This run uses the ASAP7 PDK with modified .lib files. The gates' delay, capacitance and power values were changed, so the results differ from those of the original ASAP7. The other PDK files (.lef, .gds, wire RC) are unchanged.

<file path="src/rtl/fb_pkg.sv">
// Shared definitions for the framebuffer writer: FSM encodings, pixel word
// field positions and default framebuffer geometry.
package fb_pkg;

  typedef enum logic [3:0] {
    ST_IDLE       = 4'd0,
    ST_READ       = 4'd1,
    ST_LATCH      = 4'd2,
    ST_CALC       = 4'd3,
    ST_REQ        = 4'd4,
    ST_WAIT_CMPLT = 4'd5
  } fbw_state_e;

  localparam int X_MSB      = 95;
  localparam int X_LSB      = 64;
  localparam int Y_MSB      = 63;
  localparam int Y_LSB      = 32;
  localparam int COLOUR_MSB = 31;
  localparam int COLOUR_LSB = 0;

  localparam logic [31:0] DEF_FB_BASE_ADDR = 32'h8000_0000;
  localparam logic [31:0] DEF_FB_WIDTH     = 32'd640;
  localparam logic [31:0] DEF_FB_HEIGHT    = 32'd480;

  // Byte offset of a 32-bit pixel; product and sum deliberately wrap at 32 bits.
  function automatic logic [31:0] pixel_offset(input logic [31:0] x,
                                               input logic [31:0] y,
                                               input logic [31:0] width);
    logic [31:0] lin;
    lin = (y * width) + x;
    return {lin[29:0], 2'b00};
  endfunction

endpackage

</file>
<file path="src/rtl/fb_addr_gen.sv">
// Combinational pixel address generator and on-screen check.
module fb_addr_gen
  import fb_pkg::*;
#(
  parameter logic [31:0] FB_BASE_ADDR = DEF_FB_BASE_ADDR,
  parameter logic [31:0] FB_WIDTH     = DEF_FB_WIDTH,
  parameter logic [31:0] FB_HEIGHT    = DEF_FB_HEIGHT
) (
  input  logic [31:0] i_x,
  input  logic [31:0] i_y,
  output logic [31:0] o_addr,
  output logic        o_in_range
);

  assign o_in_range = (i_x < FB_WIDTH) && (i_y < FB_HEIGHT);
  assign o_addr     = FB_BASE_ADDR + pixel_offset(i_x, i_y, FB_WIDTH);

endmodule

</file>
<file path="src/rtl/fb_writer.sv">
// Framebuffer writer: pops one pixel from a non-FWFT FIFO and issues one
// single-beat PLB master write for it, dropping off-screen pixels.
module fb_writer
  import fb_pkg::*;
#(
  parameter logic [31:0] FB_BASE_ADDR = DEF_FB_BASE_ADDR,
  parameter logic [31:0] FB_WIDTH     = DEF_FB_WIDTH,
  parameter logic [31:0] FB_HEIGHT    = DEF_FB_HEIGHT
) (
  input  logic        PLB_clk,
  input  logic        reset_n,
  input  logic [95:0] fifo_data,
  input  logic        fifo_empty,
  output logic        fifo_rd_en,
  output logic        IP2Bus_MstWr_Req,
  output logic [31:0] IP2Bus_Mst_Addr,
  output logic [31:0] IP2Bus_MstWr_d,
  input  logic        Bus2IP_Mst_CmdAck,
  input  logic        Bus2IP_Mst_Cmplt,
  output logic [3:0]  fbw_state
);

  fbw_state_e  r_state;
  fbw_state_e  w_next_state;
  logic        r_rd_en;
  logic        w_rd_en_next;
  logic        r_req;
  logic        w_req_next;
  logic [31:0] r_x;
  logic [31:0] r_y;
  logic [31:0] r_colour;
  logic        r_in_range;
  logic [31:0] r_addr;
  logic [31:0] r_data;
  logic [31:0] w_gen_x;
  logic [31:0] w_gen_y;
  logic [31:0] w_addr;
  logic        w_in_range;

  // The generator sees the live FIFO word while latching, the held pixel otherwise.
  assign w_gen_x = (r_state == ST_LATCH) ? fifo_data[X_MSB:X_LSB] : r_x;
  assign w_gen_y = (r_state == ST_LATCH) ? fifo_data[Y_MSB:Y_LSB] : r_y;

  fb_addr_gen #(
    .FB_BASE_ADDR (FB_BASE_ADDR),
    .FB_WIDTH     (FB_WIDTH),
    .FB_HEIGHT    (FB_HEIGHT)
  ) u_addr_gen (
    .i_x        (w_gen_x),
    .i_y        (w_gen_y),
    .o_addr     (w_addr),
    .o_in_range (w_in_range)
  );

  always_comb begin
    w_next_state = r_state;
    w_rd_en_next = 1'b0;
    w_req_next   = 1'b0;
    case (r_state)
      ST_IDLE: begin
        if (!fifo_empty) begin
          w_next_state = ST_READ;
          w_rd_en_next = 1'b1;
        end else begin
          w_next_state = ST_IDLE;
        end
      end
      ST_READ:  w_next_state = ST_LATCH;
      ST_LATCH: w_next_state = ST_CALC;
      ST_CALC: begin
        if (r_in_range) begin
          w_next_state = ST_REQ;
          w_req_next   = 1'b1;
        end else begin
          w_next_state = ST_IDLE;
        end
      end
      ST_REQ: begin
        if (Bus2IP_Mst_CmdAck) begin
          w_next_state = Bus2IP_Mst_Cmplt ? ST_IDLE : ST_WAIT_CMPLT;
        end else begin
          w_next_state = ST_REQ;
          w_req_next   = 1'b1;
        end
      end
      ST_WAIT_CMPLT: begin
        if (Bus2IP_Mst_Cmplt) begin
          w_next_state = ST_IDLE;
        end else begin
          w_next_state = ST_WAIT_CMPLT;
        end
      end
      default: w_next_state = ST_IDLE;
    endcase
  end

  always_ff @(posedge PLB_clk or negedge reset_n) begin
    if (!reset_n) begin
      r_state <= ST_IDLE;
      r_rd_en <= 1'b0;
      r_req   <= 1'b0;
    end else begin
      r_state <= w_next_state;
      r_rd_en <= w_rd_en_next;
      r_req   <= w_req_next;
    end
  end

  always_ff @(posedge PLB_clk or negedge reset_n) begin
    if (!reset_n) begin
      r_x        <= 32'd0;
      r_y        <= 32'd0;
      r_colour   <= 32'd0;
      r_in_range <= 1'b0;
      r_addr     <= 32'd0;
      r_data     <= 32'd0;
    end else begin
      if (r_state == ST_LATCH) begin
        r_x        <= fifo_data[X_MSB:X_LSB];
        r_y        <= fifo_data[Y_MSB:Y_LSB];
        r_colour   <= fifo_data[COLOUR_MSB:COLOUR_LSB];
        r_in_range <= w_in_range;
      end
      // Bus address/data only change when a new on-screen pixel is committed.
      if ((r_state == ST_CALC) && r_in_range) begin
        r_addr <= w_addr;
        r_data <= r_colour;
      end
    end
  end

  assign fifo_rd_en       = r_rd_en;
  assign IP2Bus_MstWr_Req = r_req;
  assign IP2Bus_Mst_Addr  = r_addr;
  assign IP2Bus_MstWr_d   = r_data;
  assign fbw_state        = r_state;

endmodule

</file>
<file path="config.mk">
export PLATFORM = asap7
export DESIGN_NAME = fb_writer
export DESIGN_NICKNAME = d
export VERILOG_FILES = /design/src/rtl/fb_pkg.sv /design/src/rtl/fb_addr_gen.sv /design/src/rtl/fb_writer.sv
export SDC_FILE = /design/constraint.sdc
export NUM_CORES = 1
export LEC_CHECK = 0
export BUFFER_PORTS_ARGS = -buffer_cell BUFx2_ASAP7_75t_R
export CAP_MARGIN = 20
export CORE_MARGIN = 1.2
export CORE_UTILIZATION = 59
export CORNER = WC
export CTS_CLUSTER_SIZE = 12
export DETAILED_ROUTE_END_ITERATION = 16
export PLACE_DENSITY_LB_ADDON = 0.08
export SLEW_MARGIN = 30
export SYNTH_ARGS = -nofsm -noshare
export SYNTH_HDL_FRONTEND = slang
export SYNTH_SLANG_ARGS = --single-unit
export TNS_END_PERCENT = 5
export WC_NLDM_LIB_FILES = /design/modified/asap7sc7p5t_AO_RVT_SS_nldm_211120.lib /design/modified/asap7sc7p5t_INVBUF_RVT_SS_nldm_220122.lib /design/modified/asap7sc7p5t_OA_RVT_SS_nldm_211120.lib /design/modified/asap7sc7p5t_SIMPLE_RVT_SS_nldm_211120.lib /design/modified/asap7sc7p5t_SEQ_RVT_SS_nldm_220123.lib
</file>
<file path="constraint.sdc">
# times in ps, capacitances in fF
create_clock -name PLB_clk -period 2480 [get_ports PLB_clk]
set_input_delay 124 -clock PLB_clk [delete_from_list [all_inputs] [get_ports PLB_clk]]
set_output_delay 124 -clock PLB_clk [all_outputs]
set_load 5 [all_outputs]
</file>
<file path="asap7_excerpts/config.mk">
# Excerpt of asap7/config.mk
# A value set with ?= is a default, which the design's own settings replace.
export DONT_USE_CELLS          = *x1p*_ASAP7* *xp*_ASAP7*
export DONT_USE_CELLS          += SDF* ICG*
export MIN_ROUTING_LAYER       ?= M2
export MIN_CLK_ROUTING_LAYER   ?= M4
export MAX_ROUTING_LAYER       ?= M7
</file>
<file path="asap7_excerpts/tech.lef">
# Excerpt of asap7/lef/asap7_tech_1x_201209.lef
LAYER M2
  TYPE ROUTING ;
  DIRECTION HORIZONTAL ;
  WIDTH 0.018 ;
  PITCH 0.045 0.036 ;
END M2
LAYER M3
  TYPE ROUTING ;
  DIRECTION VERTICAL ;
  PITCH 0.036 ;
  WIDTH 0.018 ;
END M3
LAYER M4
  TYPE ROUTING ;
  DIRECTION HORIZONTAL ;
  PITCH 0.048 ;
  WIDTH 0.024 ;
END M4
LAYER M5
  TYPE ROUTING ;
  DIRECTION VERTICAL ;
  PITCH 0.048 ;
  WIDTH 0.024 ;
END M5
LAYER M6
  TYPE ROUTING ;
  DIRECTION HORIZONTAL ;
  PITCH 0.064 ;
  WIDTH 0.032 ;
END M6
LAYER M7
  TYPE ROUTING ;
  DIRECTION VERTICAL ;
  PITCH 0.064 ;
  WIDTH 0.032 ;
  TYPE ROUTING ;
  DIRECTION VERTICAL ;
END M7
# Excerpt of asap7/lef/asap7sc7p5t_28_R_1x_220121a.lef
SITE asap7sc7p5t
  CLASS CORE ;
  SIZE 0.054 BY 0.270 ;
END asap7sc7p5t
</file>
<file path="asap7_excerpts/setRC.tcl">
# Excerpt of asap7/setRC.tcl
# Resistance in kohm and capacitance in fF, per um of wire. Final timing uses extracted values instead.
set_layer_rc -layer M2 -resistance 4.62311E-02 -capacitance 1.84542E-01
set_layer_rc -layer M3 -resistance 3.63251E-02 -capacitance 1.53955E-01
set_layer_rc -layer M4 -resistance 2.03083E-02 -capacitance 1.89434E-01
set_layer_rc -layer M5 -resistance 1.93005E-02 -capacitance 1.71593E-01
set_layer_rc -layer M6 -resistance 1.18619E-02 -capacitance 1.76146E-01
set_layer_rc -layer M7 -resistance 1.25311E-02 -capacitance 1.47030E-01
set_wire_rc -signal -resistance 3.23151E-02 -capacitance 1.73323E-01
set_wire_rc -clock -resistance 5.13971E-02 -capacitance 1.44549E-01
</file>
<file path="asap7_excerpts/modified/cells.lib">
/* modified .lib (not the original values) */
/* Excerpt of the modified library that the flow read. It holds, for a selection of cell families,
   the type with the most total area after synthesis of run 1. It also covers part of the worst
   setup path after synthesis of run 1. Delay tables are given for some arcs of that path, cut to
   the rows and columns near its slews and loads. Further tables are examples, with their first few
   index points only. Units and nominal conditions, the same in each file, are given once. Other
   cells, attributes and tables are omitted. */
/* /design/modified/asap7sc7p5t_AO_RVT_SS_nldm_211120.lib (modified) */
library (asap7sc7p5t_AO_RVT_SS_nldm_211120) {
  delay_model : table_lookup;
  capacitive_load_unit (1,ff);
  leakage_power_unit : "1pW";
  time_unit : "1ps";
  voltage_unit : "1V";
  nom_voltage : 0.63;
  lu_table_template (delay_template_7x7_x1) {
    variable_1 : input_net_transition;
    variable_2 : total_output_net_capacitance;
  }
  power_lut_template (power_template_7x7_x1) {
    variable_1 : input_transition_time;
    variable_2 : total_output_net_capacitance;
  }
  cell (AO21x1_ASAP7_75t_R) {
    area : 0.08748;
    leakage_power () {
      value : 797.785;
    }
    pin (Y) {
      direction : output;
      function : "(A1 * A2) + (B)";
      internal_power () {
        related_pin : "B";
        when : "(!A1 * !A2)";
        rise_power (power_template_7x7_x1) {
          index_1 ("5, 10");
          index_2 ("0.72, 1.44");
          values ( \
            "0.1222, 0.126208", \
            "0.11866, 0.122824" \
          );
        }
      }
    }
    pin (A1) {
      direction : input;
      capacitance : 0.535086;
    }
    pin (A2) {
      direction : input;
      capacitance : 0.549382;
    }
    pin (B) {
      direction : input;
      capacitance : 0.550307;
    }
  }
  cell (AOI211x1_ASAP7_75t_R) {
    area : 0.17496;
    pin (Y) {
      direction : output;
      function : "(!A1 * !B * !C) + (!A2 * !B * !C)";
      timing () {
        related_pin : "A1";
        timing_sense : negative_unate;
        timing_type : combinational;
        cell_rise (delay_template_7x7_x1) {
          index_1 ("80, 160");
          index_2 ("2.88, 5.76");
          values ( \
            "59.8305, 90.564", \
            "70.0134, 104.756" \
          );
        }
      }
    }
    pin (A1) {
      direction : input;
      capacitance : 0.79116;
    }
    pin (A2) {
      direction : input;
      capacitance : 0.876576;
    }
    pin (B) {
      direction : input;
      capacitance : 0.852921;
    }
    pin (C) {
      direction : input;
      capacitance : 0.940585;
    }
  }
}
/* /design/modified/asap7sc7p5t_INVBUF_RVT_SS_nldm_220122.lib (modified) */
library (asap7sc7p5t_INVBUF_RVT_SS_nldm_211120) {
  lu_table_template (delay_template_7x7_x1) {
    variable_1 : input_net_transition;
    variable_2 : total_output_net_capacitance;
  }
  cell (BUFx2_ASAP7_75t_R) {
    area : 0.0729;
    leakage_power () {
      value : 1244.69;
    }
    pin (Y) {
      direction : output;
      function : "A";
      timing () {
        related_pin : "A";
        timing_sense : positive_unate;
        timing_type : combinational;
        cell_fall (delay_template_7x7_x1) {
          index_1 ("20, 40, 80");
          index_2 ("5.76, 11.52");
          values ( \
            "56.4289, 74.4114", \
            "65.1177, 82.9137", \
            "79.636, 97.7162" \
          );
        }
      }
    }
    pin (A) {
      direction : input;
      capacitance : 0.56728;
    }
  }
  cell (INVx1_ASAP7_75t_R) {
    area : 0.04374;
    leakage_power () {
      value : 452.581;
    }
    pin (Y) {
      direction : output;
      function : "!A";
      timing () {
        related_pin : "A";
        timing_sense : negative_unate;
        timing_type : combinational;
        cell_rise (delay_template_7x7_x1) {
          index_1 ("5, 10");
          index_2 ("0.72, 1.44");
          values ( \
            "11.5258, 16.963", \
            "13.5784, 19.0531" \
          );
        }
      }
    }
    pin (A) {
      direction : input;
      capacitance : 0.613492;
    }
  }
}
/* /design/modified/asap7sc7p5t_OA_RVT_SS_nldm_211120.lib (modified) */
library (asap7sc7p5t_OA_RVT_SS_nldm_211120) {
  lu_table_template (delay_template_7x7_x1) {
    variable_1 : input_net_transition;
    variable_2 : total_output_net_capacitance;
  }
  power_lut_template (power_template_7x7_x1) {
    variable_1 : input_transition_time;
    variable_2 : total_output_net_capacitance;
  }
  cell (OA21x2_ASAP7_75t_R) {
    area : 0.10206;
    leakage_power () {
      value : 2271.07;
    }
    pin (Y) {
      direction : output;
      function : "(A1 * B) + (A2 * B)";
      timing () {
        related_pin : "A2";
        timing_sense : positive_unate;
        timing_type : combinational;
        cell_fall (delay_template_7x7_x1) {
          index_1 ("20, 40");
          index_2 ("1.44, 2.88");
          values ( \
            "63.1881, 71.5078", \
            "72.9252, 81.2032" \
          );
        }
      }
      internal_power () {
        related_pin : "B";
        when : "(!A1 * A2)";
        rise_power (power_template_7x7_x1) {
          index_1 ("5, 10, 20");
          index_2 ("1.44, 2.88, 5.76");
          values ( \
            "0.144537, 0.150886, 0.156802", \
            "0.142514, 0.14864, 0.154658", \
            "0.139099, 0.144646, 0.150655" \
          );
        }
      }
    }
    pin (A1) {
      direction : input;
      capacitance : 0.548915;
    }
    pin (A2) {
      direction : input;
      capacitance : 0.580929;
    }
    pin (B) {
      direction : input;
      capacitance : 0.568821;
    }
  }
}
/* /design/modified/asap7sc7p5t_SIMPLE_RVT_SS_nldm_211120.lib (modified) */
library (asap7sc7p5t_SIMPLE_RVT_SS_nldm_211120) {
  lu_table_template (delay_template_7x7_x1) {
    variable_1 : input_net_transition;
    variable_2 : total_output_net_capacitance;
  }
  cell (AND2x2_ASAP7_75t_R) {
    area : 0.08748;
    leakage_power () {
      value : 1829.35;
    }
    pin (Y) {
      direction : output;
      function : "(A * B)";
    }
    pin (A) {
      direction : input;
      capacitance : 0.52357;
    }
    pin (B) {
      direction : input;
      capacitance : 0.573754;
    }
  }
  cell (AND3x1_ASAP7_75t_R) {
    area : 0.08748;
    pin (Y) {
      direction : output;
      function : "(A * B * C)";
      timing () {
        related_pin : "B";
        timing_sense : positive_unate;
        timing_type : combinational;
        cell_fall (delay_template_7x7_x1) {
          index_1 ("40, 80, 160");
          index_2 ("1.44, 2.88");
          values ( \
            "38.9002, 46.6184", \
            "47.8016, 55.7627", \
            "59.3255, 67.6099" \
          );
        }
      }
    }
    pin (A) {
      direction : input;
      capacitance : 0.641942;
    }
    pin (B) {
      direction : input;
      capacitance : 0.598026;
    }
    pin (C) {
      direction : input;
      capacitance : 0.597101;
    }
  }
  cell (MAJx2_ASAP7_75t_R) {
    area : 0.13122;
    leakage_power () {
      value : 2179.43;
    }
    pin (Y) {
      direction : output;
      function : "(A * B) + (A * C) + (B * C)";
      timing () {
        related_pin : "A";
        timing_sense : positive_unate;
        timing_type : combinational;
        cell_rise (delay_template_7x7_x1) {
          index_1 ("5, 10");
          index_2 ("1.44, 2.88");
          values ( \
            "33.2955, 39.4795", \
            "34.8972, 41.0639" \
          );
        }
      }
    }
    pin (A) {
      direction : input;
      capacitance : 0.539204;
    }
    pin (B) {
      direction : input;
      capacitance : 1.01484;
    }
    pin (C) {
      direction : input;
      capacitance : 0.856142;
    }
  }
  cell (NAND2x1_ASAP7_75t_R) {
    area : 0.08748;
    leakage_power () {
      value : 703.731;
    }
    pin (Y) {
      direction : output;
      function : "(!A) + (!B)";
      timing () {
        related_pin : "B";
        timing_sense : negative_unate;
        timing_type : combinational;
        cell_rise (delay_template_7x7_x1) {
          index_1 ("40, 80");
          index_2 ("1.44, 2.88, 5.76");
          values ( \
            "56.4244, 75.3072, 111.03", \
            "75.4794, 101.041, 139.746" \
          );
        }
      }
    }
    pin (A) {
      direction : input;
      capacitance : 0.91565;
    }
    pin (B) {
      direction : input;
      capacitance : 0.9152;
    }
  }
  cell (NOR2x1_ASAP7_75t_R) {
    area : 0.08748;
    leakage_power () {
      value : 865.619;
    }
    pin (Y) {
      direction : output;
      function : "(!A * !B)";
      timing () {
        related_pin : "A";
        timing_sense : negative_unate;
        timing_type : combinational;
        cell_rise (delay_template_7x7_x1) {
          index_1 ("5, 10, 20");
          index_2 ("0.72, 1.44, 2.88");
          values ( \
            "17.4309, 23.2435, 34.7419", \
            "19.471, 25.3267, 36.8724", \
            "23.0027, 28.9023, 40.5181" \
          );
        }
      }
    }
    pin (A) {
      direction : input;
      capacitance : 1.18466;
    }
    pin (B) {
      direction : input;
      capacitance : 1.20412;
    }
  }
  cell (OR3x1_ASAP7_75t_R) {
    area : 0.08748;
    leakage_power () {
      value : 757.096;
    }
    pin (Y) {
      direction : output;
      function : "(A) + (B) + (C)";
    }
    pin (A) {
      direction : input;
      capacitance : 0.680982;
    }
    pin (B) {
      direction : input;
      capacitance : 0.63352;
    }
    pin (C) {
      direction : input;
      capacitance : 0.634166;
    }
  }
  cell (OR4x1_ASAP7_75t_R) {
    area : 0.10206;
    pin (Y) {
      direction : output;
      function : "(A) + (B) + (C) + (D)";
      timing () {
        related_pin : "C";
        timing_sense : positive_unate;
        timing_type : combinational;
        cell_fall (delay_template_7x7_x1) {
          index_1 ("20, 40");
          index_2 ("2.88, 5.76");
          values ( \
            "141.951, 173.553", \
            "148.498, 180.071" \
          );
        }
      }
    }
    pin (A) {
      direction : input;
      capacitance : 0.686945;
    }
    pin (B) {
      direction : input;
      capacitance : 0.632251;
    }
    pin (C) {
      direction : input;
      capacitance : 0.627258;
    }
    pin (D) {
      direction : input;
      capacitance : 0.650933;
    }
  }
  cell (TIEHIx1_ASAP7_75t_R) {
    area : 0.04374;
    leakage_power () {
      value : 0.756108;
    }
    pin (H) {
      direction : output;
      function : "1";
    }
  }
  cell (XNOR2x2_ASAP7_75t_R) {
    area : 0.16038;
    leakage_power () {
      value : 1639.98;
    }
    pin (Y) {
      direction : output;
      function : "(A * B) + (!A * !B)";
      timing () {
        related_pin : "A";
        timing_sense : positive_unate;
        timing_type : combinational;
        when : "B";
        cell_rise (delay_template_7x7_x1) {
          index_1 ("5, 10, 20");
          index_2 ("1.44, 2.88, 5.76");
          values ( \
            "50.9169, 60.3137, 76.5496", \
            "53.03, 62.4301, 78.6676", \
            "57.1947, 66.5776, 82.8201" \
          );
        }
      }
    }
    pin (A) {
      direction : input;
      capacitance : 0.956322;
    }
    pin (B) {
      direction : input;
      capacitance : 0.910318;
    }
  }
}
/* /design/modified/asap7sc7p5t_SEQ_RVT_SS_nldm_220123.lib (modified) */
library (asap7sc7p5t_SEQ_RVT_SS_nldm_220123) {
  lu_table_template (delay_template_7x7) {
    variable_1 : input_net_transition;
    variable_2 : total_output_net_capacitance;
  }
  power_lut_template (passive_power_template_7x1) {
    variable_1 : input_transition_time;
  }
  cell (DFFASRHQNx1_ASAP7_75t_R) {
    area : 0.37908;
    leakage_power () {
      value : 2162.37;
    }
    pin (QN) {
      direction : output;
      function : "IQN";
      timing () {
        related_pin : "CLK";
        timing_sense : non_unate;
        timing_type : rising_edge;
        cell_fall (delay_template_7x7) {
          index_1 ("5, 10");
          index_2 ("2.88, 5.76, 11.52");
          values ( \
            "202.593, 242.666, 306.365", \
            "206.213, 246.258, 310.027" \
          );
        }
      }
    }
    pin (CLK) {
      direction : input;
      capacitance : 0.611915;
      internal_power () {
        when : "(!D * !RESETN * !SETN * !QN)";
        rise_power (passive_power_template_7x1) {
          index_1 ("5, 10, 20");
          values ( \
            "0.246231, 0.244407, 0.241519" \
          );
        }
      }
    }
    pin (D) {
      direction : input;
      capacitance : 0.744214;
    }
    pin (RESETN) {
      direction : input;
      capacitance : 0.992675;
    }
    pin (SETN) {
      direction : input;
      capacitance : 1.44724;
    }
    ff (IQN,IQNN) {
      clear : "!SETN";
      clocked_on : "CLK";
      next_state : "!D";
      preset : "!RESETN";
    }
  }
}
</file>
(results with the modified .lib)
Cells and area after synthesis of run 1, for the excerpt's cell types --
Instances and area:
- DFFASRHQNx1 | number 162, area of all instances 61.411 um2
- OA21x2 | number 99, area of all instances 10.104 um2
- AO21x1 | number 112, area of all instances 9.798 um2
- NAND2x1 | number 105, area of all instances 9.185 um2
- XNOR2x2 | number 57, area of all instances 9.142 um2
- INVx1 | number 134, area of all instances 5.861 um2
- NOR2x1 | number 64, area of all instances 5.599 um2
- BUFx2 | number 69, area of all instances 5.030 um2
- AND2x2 | number 56, area of all instances 4.899 um2
- MAJx2 | number 25, area of all instances 3.280 um2
- AND3x1 | number 33, area of all instances 2.887 um2
- OR3x1 | number 26, area of all instances 2.274 um2
- OR4x1 | number 19, area of all instances 1.939 um2
- AOI211x1 | number 11, area of all instances 1.925 um2
- TIEHIx1 | number 1, area of all instances 0.044 um2
- types not in the excerpt (29) | number 239, area of all instances 32.032 um2
- total | number 1212, area of all instances 165.410 um2

Cell delays on the worst setup path before layout of run 1 --
OpenSTA, ideal clock, no wires.
Launch: path kind register to register, clock arrival at the launching flip-flop 0.0 ps
Arc by arc:
- DFFASRHQNx1 | arc CLK to QN, edges rise to fall, input transition 0.0 ps, load 5.83 fF, cell delay 239.8 ps, output arrival 239.8 ps
- AND2x2 | arc A to Y, edges fall to fall, input transition 170.9 ps, load 2.87 fF, cell delay 81.6 ps, output arrival 321.4 ps
- BUFx2 | arc A to Y, edges fall to fall, input transition 29.7 ps, load 6.04 fF, cell delay 61.5 ps, output arrival 383.0 ps
- NAND2x1 | arc B to Y, edges fall to rise, input transition 45.9 ps, load 2.45 fF, cell delay 73.1 ps, output arrival 456.1 ps
- BUFx2 | arc A to Y, edges rise to rise, input transition 98.5 ps, load 8.59 fF, cell delay 92.6 ps, output arrival 548.7 ps
- BUFx2 | arc A to Y, edges rise to rise, input transition 83.7 ps, load 6.87 fF, cell delay 82.4 ps, output arrival 631.1 ps
- BUFx2 | arc A to Y, edges rise to rise, input transition 68.6 ps, load 8.56 fF, cell delay 84.6 ps, output arrival 715.7 ps
- BUFx2 | arc A to Y, edges rise to rise, input transition 82.6 ps, load 6.98 fF, cell delay 82.5 ps, output arrival 798.2 ps
- BUFx2 | arc A to Y, edges rise to rise, input transition 69.4 ps, load 7.08 fF, cell delay 78.9 ps, output arrival 877.2 ps
- BUFx2 | arc A to Y, edges rise to rise, input transition 69.9 ps, load 8.13 fF, cell delay 83.3 ps, output arrival 960.5 ps
- NAND2x1 | arc B to Y, edges rise to fall, input transition 79.0 ps, load 0.56 fF, cell delay 40.2 ps, output arrival 1000.7 ps
- OA21x2 | arc B to Y, edges fall to fall, input transition 51.4 ps, load 0.57 fF, cell delay 58.8 ps, output arrival 1059.5 ps
- [... 3 more ...]
- AND3x1 | arc A to Y, edges rise to rise, input transition 144.0 ps, load 1.63 fF, cell delay 72.6 ps, output arrival 1365.0 ps
- OR3x1 | arc C to Y, edges rise to rise, input transition 37.4 ps, load 0.55 fF, cell delay 56.7 ps, output arrival 1421.8 ps
- AND5x1 | arc E to Y, edges rise to rise, input transition 26.7 ps, load 0.85 fF, cell delay 66.9 ps, output arrival 1488.7 ps
- AOI221x1 | arc C to Y, edges rise to fall, input transition 29.2 ps, load 2.50 fF, cell delay 40.2 ps, output arrival 1528.9 ps
- OR4x1 | arc D to Y, edges fall to fall, input transition 79.0 ps, load 0.59 fF, cell delay 126.7 ps, output arrival 1655.6 ps
- AND3x1 | arc B to Y, edges fall to fall, input transition 41.4 ps, load 2.02 fF, cell delay 42.3 ps, output arrival 1697.9 ps
- OA31x2 | arc A3 to Y, edges fall to fall, input transition 26.5 ps, load 1.40 fF, cell delay 65.4 ps, output arrival 1763.3 ps
- OA21x2 | arc A2 to Y, edges fall to fall, input transition 31.9 ps, load 2.07 fF, cell delay 72.7 ps, output arrival 1836.0 ps
- OR4x1 | arc C to Y, edges fall to fall, input transition 33.2 ps, load 3.34 fF, cell delay 151.3 ps, output arrival 1987.3 ps
- AOI211x1 | arc A1 to Y, edges fall to rise, input transition 91.8 ps, load 3.42 fF, cell delay 67.3 ps, output arrival 2054.6 ps
- OA21x2 | arc A1 to Y, edges rise to rise, input transition 107.3 ps, load 1.07 fF, cell delay 87.2 ps, output arrival 2141.8 ps
- OA31x2 | arc A3 to Y, edges rise to rise, input transition 31.1 ps, load 0.74 fF, cell delay 65.1 ps, output arrival 2206.9 ps
At the end point: arrival 2206.9 ps, required time 2405.2 ps, setup slack 198.3 ps

(results with the modified .lib)
==> metrics, run 1 <==
routed wire length between 3000 and 4000 um; dpl hpwl 2770 um; Yosys top cell area share 0.371; syn_area_per_cell 0.136 um2; Primary FF master, synth DFFASRHQNx1; flops & latches, synth between 150 and 200; most common cell in the netlist DFFASRHQNx1; Sink Count 162; drt wl/cell around 2.1 um; minimum clock period approximately 2000 ps; overall die area between 300 and 400 um2; worst slew pin tran between 200 and 250 ps; first-pass GRT wire length between 5000 and 6000 um; Critical Path RT around 2600 ps; final core utilization 0.742; final setup fails 0; clock buffer depth 2; CTS Buf Count 17; Final ANT Viol Nets 0; 1st-iter DRT viols ~510; Root Buffer BUFx4; ANT cells 0; register area share after synthesis 0.371; vias in the first global route between 10000 and 15000; vias approximately 13000; die height 19.1 um; Synth area leaders DFFASRHQNx1, OA21x2, AO21x1; Critical Path AT 2126 ps; FF-to-FF End IP2Bus_Mst_Addr[27]$_DFFE_PN0P_; reg-to-reg setup timing slack approximately 470 ps; Mapped Cells about 1200; clock latency on the worst-skew pair approximately 180 ps; cell area after layout slightly above 200 um2; fin crit share 0.811; CTS H-Tree Depth 4; drc violations 0; Worst Path Max Fanout 47; setup TNS 0 ps; slew margin rel. 0.327; Setup CP Type reg2reg; top post-synthesis cells by count DFFASRHQNx1, INVx1, AO21x1, NAND2x1, OA21x2; Async S/R FF share, synth 1.00; Die W around 19 um; RSZ-0062 raised after global routing no; Routability Congestion 0.596; final hold violations 0; num rows 61; Setup crit end kind register; status complete, no violations; Max Cap Viol 0; Worst R2R Start fbw_state[2]$_DFF_PN0_; Port Buffer Count roughly 170; Worst Setup EP IP2Bus_Mst_Addr[27]$_DFFE_PN0P_; hold crit path type in2async; GRT Util Overall 0.122; Hold WS approximately 11 ps; clk slew on worst S/H paths about 43 ps; Max Slew Vio Count 0; Synth area leader DFFASRHQNx1; r2r worst-path depth 16; postcts setup bufs 0; library cells used by synthesis between 40 and 50; Peak Freq between 0.4 and 0.5 GHz; Critical Path Source Type register; fin nets 1729; core box area 275 um2; # IOs ~170; Initial Utilization 0.602; DRT Pass-1 Iters 4; CP startpoint fbw_state[2]$_DFF_PN0_; vias per cell 7.41; YS warnings 1; TritonCTS clock tree built; GRT Residual Overflow 0; area grow syn2layout 23.4%; Clock Skew around 17 ps; mapped cell area approximately 170 um2; largest net degree at the start of global routing just under 70; DP Area around 190 um2; ratio of cells with drive above 1 in the final layout 0.425
layout make-up:
| cell class | instances | area (um2) |
|---|---|---|
| Timing Repair Buffer | 303 | 24.8 |
| Inverter | 136 | 6.02 |
| Sequential cell | 162 | 61.4 |
| Fill cell | 1403 | 70.8 |
| Tap cell | 122 | 3.56 |
| Tie cell | 165 | 7.22 |
| Clock buffer | 18 | 3.81 |
| Multi-Input combinational cell | 839 | 92.5 |
| Clock inverter | 14 | 4.68 |
worst max-delay path, stage by stage, from the launching register on:
cell and delay [ps]:
DFFASRHQNx1 239, NAND2x2 122, BUFx5 143, OR3x1 141
NAND2x1 81, INVx1 95, OA211x2 174, OR4x1 138
OA21x2 78, OA211x2 107, XNOR2x1 75, OR2x2 83
OA21x2 72, OR4x1 165, AOI211x1 75, OA21x2 92
OA31x2 66
per-stage QoR:
step | cells | worst slack, ps
global placement | 1605 | 486
global route | 1759 | 415
floorplan | 1375 | 198
CTS | 1747 | 443
finish | 1759 | 469
detailed placement | 1620 | 457
what timing repair did:
| item | 4_1_cts | 5_1_grt |
|---|---|---|
| hold buffers | 95 | 4 |
| setup endpoints to repair | 0 | 0 |
| endpoints found under the hold margin | 127 | 4 |
worst min path at each step:
stage | start | end | slack, ps | depth (start not counted)
6_report | reset_n | r_y[7]$_DFF_PN0_ | 11 | 4
5_1_grt | fifo_data[32] | r_y[0]$_DFF_PN0_ | 3 | 2
4_1_cts | fifo_data[69] | r_x[5]$_DFF_PN0_ | 1 | 3
3_5_place_dp | reset_n | r_x[6]$_DFF_PN0_ | 138 | 1
3_3_place_gp | reset_n | r_x[6]$_DFF_PN0_ | 139 | 1
2_1_floorplan | reset_n | IP2Bus_MstWr_Req$_DFF_PN0_ | 69 | 0
per-layer routing:
| metal | global-route usage | vias up | wire length [um] |
|---|---|---|---|
| M7 | 0 | - | 0 |
| M6 | 0 | 0 | 0 |
| M5 | 0.0280 | 0 | 122 |
| M4 | 0.0295 | 125 | 465 |
| M3 | 0.234 | 992 | 1770 |
| M2 | 0.310 | 7102 | 1380 |
| M1 | - | 4821 | - |
cells by family after synthesis:
kind of cell,Yosys count,synth area share
buffers and inverters,209,0.0688
flip-flops,162,0.371
AND/OR/NAND/NOR,363,0.199
XOR/XNOR,80,0.0777
other,2,0.000529
AO/OA/AOI/OAI,367,0.257
adder cells (fa/ha/maj),29,0.0248
state kept, by name, indices dropped and copies added, names as in the netlist:
signal / flops
fbw_state: 3
r_in_range: 1
IP2Bus_MstWr_d: 32
IP2Bus_Mst_Addr: 30
IP2Bus_MstWr_Req: 1
r_colour: 32
r_y: 31
fifo_rd_en: 1
r_x: 31
cell usage in the layout, fill, tap and decap left out, types with 5 or more instances in the layout:
cell type	n
AOI21x1	7
OA222x2	6
OA211x2	37
BUFx3	7
AO221x1	12
XNOR2x2	57
AOI211x1	11
OR5x1	9
OR3x1	26
AO32x1	19
NAND2x1	105
AO211x2	8
XOR2x2	22
DFFASRHQNx1	162
NOR2x1	64
AOI22x1	8
AND2x2	56
OAI22x1	5
AND3x1	33
OR2x2	24
OA21x2	99
BUFx2	275
OAI21x1	21
MAJx2	25
INVx1	133
BUFx10	19
OA31x2	9
TIEHIx1	162
AO21x1	112
OR4x1	19
BUFx6f	5
AND4x1	18
Power of run 1 is left out: the tool's default activity adds up to more than one toggle a clock period on the data nets, which glitch-free logic cannot reach.
==> inputs of run 2 (changes only) <==
--- a/config.mk
+++ b/config.mk
@@ -8,7 +8,7 @@
 export BUFFER_PORTS_ARGS = -buffer_cell BUFx2_ASAP7_75t_R
 export CAP_MARGIN = 20
 export CORE_MARGIN = 1.2
-export CORE_UTILIZATION = 59
+export CORE_UTILIZATION = 54
 export CORNER = WC
 export CTS_CLUSTER_SIZE = 12
 export DETAILED_ROUTE_END_ITERATION = 16
==> constraint.sdc (replaced) <==
# times in ps, capacitances in fF
create_clock -name PLB_clk -period 1630 [get_ports PLB_clk]
set_input_delay 81.5 -clock PLB_clk [delete_from_list [all_inputs] [get_ports PLB_clk]]
set_output_delay 81.5 -clock PLB_clk [all_outputs]
set_load 5 [all_outputs]
(results with the modified .lib)
==> run 2 against run 1 <==
Effect of this change: clock skew down 1.7 ps; worst hold slack improved by 0.83 ps; design area is 7.4% higher; fmax rose by 24%; worst setup slack worse by 470 ps; sequential share of layout area down 2.1 points; flip-flop and latch count unchanged; critical path depth stayed put; critical path type unchanged; final cell count grew 11%; highest routed layer unchanged; largest cell class unchanged.
==> metrics, run 2 (synthesis results as in run 1) <==
Final ANT Viol Nets 0 (unchanged); dpl hpwl 2900 um (+4.4%); drc violations 0 (unchanged); minimum clock period 1627 ps (-383 ps); area grow syn2layout 32.5%; DP Area 195 um2 (+4.8%); Sink Count 162 (unchanged); num rows 64 (+4.9%); drt wl/cell 2.00 um (-6.2%); Peak Freq 0.614 GHz (+24%); overall die area 396 um2 (+8.1%); core box area 301 um2 (+9.7%); cell area after layout 219 um2 (+7.4%); Max Slew Vio Count 0 (unchanged); DRT Pass-1 Iters 4 (unchanged); GRT Util Overall 0.119 (-0.00323); routed wire length 3900 um (+4.3%); Port Buffer Count 167 (unchanged); commonest non-fill, non-tap cell in the layout BUFx2; vias in the first global route 12300 (+7.8%); die height 19.9 um (+4.0%); fin nets 1920 (+11%); first-pass GRT wire length 6100 um (+4.2%); final hold violations 0 (unchanged); Die W 19.9 um (+4.0%); setup TNS 0 ps (unchanged); vias 13800 (+5.4%); final setup fails 0 (unchanged); Root Buffer BUFx4; Routability Congestion 0.579 (-3.0%); status complete, no violations; GRT Residual Overflow 0 (unchanged); Setup CP Type reg2reg; vias per cell 7.03 (-5.2%); Setup crit end kind register; Worst Path Max Fanout 13 (-72%); Critical Path AT 1741 ps (-386 ps); Initial Utilization 0.549 (-0.0531); fin crit share 0.998 (+0.188); hold crit path type in2reg; CTS Buf Count 17 (unchanged); slew margin rel. 0.372 (+0.0458); # IOs 171 (unchanged); clock buffer depth 2 (unchanged); ratio of cells with drive above 1 in the final layout 0.489 (+0.0633); Max Cap Viol 0 (unchanged); clock latency on the worst-skew pair 176 ps (-2 ps); worst slew pin tran 201 ps (-14.7 ps); most frequent cells in the layout BUFx2, DFFASRHQNx1, TIEHIx1; Critical Path Source Type register; 1st-iter DRT viols 415 (-18%); CTS H-Tree Depth 4 (unchanged); RSZ-0062 raised after global routing yes; ANT cells 0 (unchanged); TritonCTS clock tree built; clk slew on worst S/H paths 41 ps (-2 ps); Clock Skew 14.9 ps (-1.73 ps); largest net degree at the start of global routing 63 (-8.7%); Critical Path RT 1743 ps (-852 ps)
run 2: cell count changes in the layout (fill, tap and decap cells not counted), moves of 2 or more:
cell | before | now
CKINVDCx10 | 2 | 0
INVx2 | 2 | 4
BUFx6f | 5 | 9
NAND2x1 | 105 | 101
NAND2x2 | 4 | 8
INVx13 | 2 | 0
INVx1 | 133 | 131
CKINVDCx8 | 1 | 3
BUFx3 | 7 | 17
BUFx2 | 275 | 452
BUFx16f | 3 | 5
run 2: per-stage QoR:
stage | instances | hold WS [ps] | setup WS (ps) | utilization
2_1_floorplan | 1375 | 26.4 | -303 | -
4_1_cts | 1943 | 0.672 | 0.462 | 0.719
3_5_place_dp | 1739 | 92.9 | 13.7 | 0.648
5_1_grt | 1956 | 0.805 | -40.1 | 0.727
6_report | 1956 | 11.5 | 2.54 | 0.727
3_3_place_gp | 1733 | 90.6 | 25.1 | 0.644
run 2: repair_timing:
| item | in CTS | in global routing |
|---|---|---|
| pin swaps | 2 | 16 |
| setup endpoints to repair | 3 | 8 |
| setup buffers | 0 | 4 |
| hold buffers | 172 | 3 |
| hold endpoints to repair | 141 | 12 |
| gates cloned | 0 | 0 |
run 2: final cells by class:
class / count / area, um2
Tap cell: 128 / 3.73
Clock buffer: 19 / 3.95
Clock inverter: 13 / 4.78
Fill cell: 1566 / 82.2
Timing Repair Buffer: 494 / 39.3
Inverter: 136 / 6.05
Multi-Input combinational cell: 839 / 92.8
Sequential cell: 162 / 61.4
Tie cell: 165 / 7.22
run 2: worst paths after layout:
path                                                      start                              end  slack (ps)  cells past startpoint
worst max-delay path                     fbw_state[0]$_DFF_PN0_  IP2Bus_Mst_Addr[31]$_DFFE_PN0P_           3                     16
worst min-delay path                              fifo_data[64]                 r_x[0]$_DFF_PN0_          12                      4
worst max register to register           fbw_state[0]$_DFF_PN0_  IP2Bus_Mst_Addr[31]$_DFFE_PN0P_           3                     16
worst min register to register  IP2Bus_Mst_Addr[19]$_DFFE_PN0P_  IP2Bus_Mst_Addr[19]$_DFFE_PN0P_         173                      2
max in group asynchronous                               reset_n                r_y[29]$_DFF_PN0_        1425                      8
min in group asynchronous                               reset_n                 r_y[5]$_DFF_PN0_          23                      6
run 2: worst max-delay path: stages, from the launching register on:
cell and delay (ps):
DFFASRHQNx1 220, NAND2x2 78, BUFx6f 64, BUFx6f 52, OAI21x1 41, OA211x2 124
OA211x2 104, OR4x1 134, OA21x2 78, OA211x2 102, XNOR2x1 66, OR2x2 80
OA21x2 67, OR4x1 157, AOI211x1 46, OA31x2 84, OA31x2 65
run 2: layer usage:
| metal | global-route usage | up-vias | wire length (um) |
|---|---|---|---|
| M1 | - | 5204 | - |
| M2 | 0.299 | 7531 | 1500 |
| M3 | 0.232 | 903 | 1850 |
| M4 | 0.0259 | 112 | 445 |
| M5 | 0.0237 | 0 | 107 |
| M6 | 0 | 0 | 0 |
| M7 | 0 | - | 0 |
Power of run 2 is left out for the same reason.
==> inputs of run 3 (changes only) <==
--- a/config.mk
+++ b/config.mk
@@ -5,6 +5,7 @@
 export SDC_FILE = /design/constraint.sdc
 export NUM_CORES = 1
 export LEC_CHECK = 0
+export ABC_AREA = 1
 export BUFFER_PORTS_ARGS = -buffer_cell BUFx2_ASAP7_75t_R
 export CAP_MARGIN = 20
 export CORE_MARGIN = 1.2
@@ -13,7 +14,7 @@
 export CTS_CLUSTER_SIZE = 12
 export DETAILED_ROUTE_END_ITERATION = 16
 export PLACE_DENSITY_LB_ADDON = 0.08
-export SLEW_MARGIN = 30
+export SLEW_MARGIN = 20
 export SYNTH_ARGS = -nofsm -noshare
 export SYNTH_HDL_FRONTEND = slang
 export SYNTH_SLANG_ARGS = --single-unit
(results with the modified .lib)
==> run 3 against run 2 <==
Effect of this change: design area down 3.7%; register-to-register slack better by 140 ps; largest cell class unchanged; final cell count up 2.8%; critical path type unchanged.
==> metrics, run 3 <==
status complete, no violations; Critical Path Source Type register; postcts setup bufs 0 (unchanged); DRT Pass-1 Iters 3 (-1); library cells used by synthesis 41 (-6.8%); register area share after synthesis 0.364 (-0.00750); Most Used Layer, Global Route M2; Yosys top cell area share 0.364 (-0.00750); clk slew on worst S/H paths 41 ps (about the same); Die W 20.2 um (+1.5%); mapped cell area 171 um2 (+3.3%); # IOs 171 (unchanged); ANT cells 0 (unchanged); clock buffer depth 2 (unchanged); Largest stage delay, worst path 246 ps (+26 ps); Primary FF master, synth DFFASRHQNx1; TritonCTS clock tree built; RSZ-0062 raised after global routing no; sequential cell area 62.2 um2 (+1.2%); area grow syn2layout 23.6%; most common cell in the netlist INVx1; Final ANT Viol Nets 0 (unchanged); Setup crit end kind register; commonest non-fill, non-tap cell in the layout BUFx2; Clock Skew 14.5 ps (-0.425 ps); num rows 65 (+1.6%); largest net degree at the start of global routing 67 (+6.3%); GRT Util Overall 0.105 (-0.0135); CTS Buf Count 17 (unchanged); vias per cell 6.29 (-11%); Synth area leader DFFASRHQNx1; fin nets 1973 (+2.8%); CP max-delay cell DFFASRHQNx1; Root Buffer BUFx4; M4 usage 0.0216 (-0.00432); footprint of the multi-input gates 88.0 um2 (-5.1%); fin crit share 0.916 (-0.0828); drc violations 0 (unchanged); syn_area_per_cell 0.123 um2 (-9.6%); Worst Path Max Fanout 37 (+24); Fill cells 1735 (+11%); Port Buffer Count 167 (unchanged); Critical Path AT 1599 ps (-142 ps); final setup fails 0 (unchanged); Mapped Cells 1386 (+14%); Synth area leaders DFFASRHQNx1, AO21x1, INVx1; CTS H-Tree Depth 4 (unchanged); top post-synthesis cells by count INVx1, AO21x1, DFFASRHQNx1, AND2x2, NOR2x1; Initial Utilization 0.550 (+0.00100); ratio of cells with drive above 1 in the final layout 0.345 (-0.143); Post-CTS Hold Buffers 166 (-3.5%); Max Cap Viol 0 (unchanged); setup TNS 0 ps (unchanged); worst slew pin tran 240 ps (+39.4 ps); first-pass GRT wire length 5680 um (-6.9%); Max Slew Vio Count 0 (unchanged); Critical Path RT 1736 ps (-7 ps); vias in the first global route 12000 (-3.0%); GRT Residual Overflow 0 (unchanged); most frequent cells in the layout BUFx2, INVx1, DFFASRHQNx1, TIEHIx1, AO21x1; dpl hpwl 2630 um (-9.2%); overall die area 408 um2 (+2.9%); 1st-iter DRT viols 247 (-40%); Routability Congestion 0.562 (-3.0%); clock latency on the worst-skew pair 175 ps (about the same); hold crit path type in2reg; M2 Use GR 0.251 (-0.0473); flops & latches, synth 164 (+1.2%); Sink Count 164 (+1.2%); vias 12600 (-8.0%); M3 Use GR 0.213 (-0.0197); minimum clock period 1492 ps (-135 ps); YS warnings 1 (unchanged); slew margin rel. 0.249 (-0.123); Setup CP Type reg2reg; die height 20.2 um (+1.5%); Peak Freq 0.670 GHz (+9.0%); final hold violations 0 (unchanged); drt wl/cell 1.72 um (-14%); routed wire length 3460 um (-11%); Async S/R FF share, synth 1.00 (unchanged); core box area 311 um2 (+3.1%)
[run 3: cell types whose count changed after synthesis, moves of 32 or more]
cell     previous run  this run
NOR2x1             64       143
AOI21x1             7       106
AND2x2             56       147
OA21x2             99         8
AO21x1            112       164
INVx1             134       310
XNOR2x2            57         3
NAND2x1           105        19
OA211x2            37         0
BUFx2              69        37
[run 3: kinds of logic (layout without fill, tap and decap cells)]
logic type / Yosys count / after routing / share of synthesized area
buf+inv: 395 / 725 / 0.121
other cells: 2 / 167 / 0.000512
compound gates: 380 / 380 / 0.257
xor+xnor: 25 / 25 / 0.0238
simple gates: 408 / 408 / 0.223
fa+ha+maj: 12 / 12 / 0.0109
flops: 164 / 164 / 0.364
[run 3: final timing paths]
check                                        from                               to  slack (ps)  cells past startpoint
max reg2reg                fbw_state[1]$_DFF_PN0_  IP2Bus_Mst_Addr[30]$_DFFE_PN0P_         138                     27
min in group asynchronous                 reset_n   IP2Bus_MstWr_d[26]$_DFFE_PN0P_          14                      5
min reg2reg                      r_x[9]$_DFF_PN0_                 r_x[9]$_DFF_PN0_         163                      1
max                        fbw_state[1]$_DFF_PN0_  IP2Bus_Mst_Addr[30]$_DFFE_PN0P_         138                     27
max in group asynchronous                 reset_n                r_x[16]$_DFF_PN0_        1362                      6
min                                 fifo_data[73]                 r_x[9]$_DFF_PN0_           8                      5
[run 3: layout make-up]
cell class / count / area share
Clock buffer: 18 / 0.0180
Clock inverter: 14 / 0.0181
Inverter: 344 / 0.0743
Multi-Input combinational cell: 825 / 0.417
Sequential cell: 164 / 0.294
Tap cell: 130 / 0.0179
Tie cell: 167 / 0.0346
Timing Repair Buffer: 349 / 0.126
[run 3: metal layers]
metal | share of wire | wire length [um]
M5 | 0.034 | 118
M7 | 0 | 0
M2 | 0.40 | 1370
M4 | 0.077 | 266
M6 | 0 | 0
M3 | 0.49 | 1700
[run 3: stage by stage]
| stage | cells | hold WS [ps] | setup slack, ps | util | cell area [um2] |
|---|---|---|---|---|---|
| global route | 2011 | 0.226 | 57.5 | 0.679 | 211 |
| global placement | 1808 | 89.1 | 142 | 0.612 | 190 |
| CTS | 2008 | 1.90 | 128 | 0.677 | 210 |
| floorplan | 1551 | 26.4 | 321 | - | 178 |
| detailed placement | 1810 | 89.7 | 141 | 0.613 | 191 |
| finish | 2011 | 7.67 | 138 | 0.679 | 211 |
[run 3: worst max-delay path: cells and delay by family, from the launching register on]
kind	cells	cell delay [ps]
AOI/OAI and AO/OA	9	359
adders and majority gates	2	108
buffers and inverters	9	333
DFF	1	246
and+or+nand+nor	7	372
Power of run 3 is left out for the same reason.
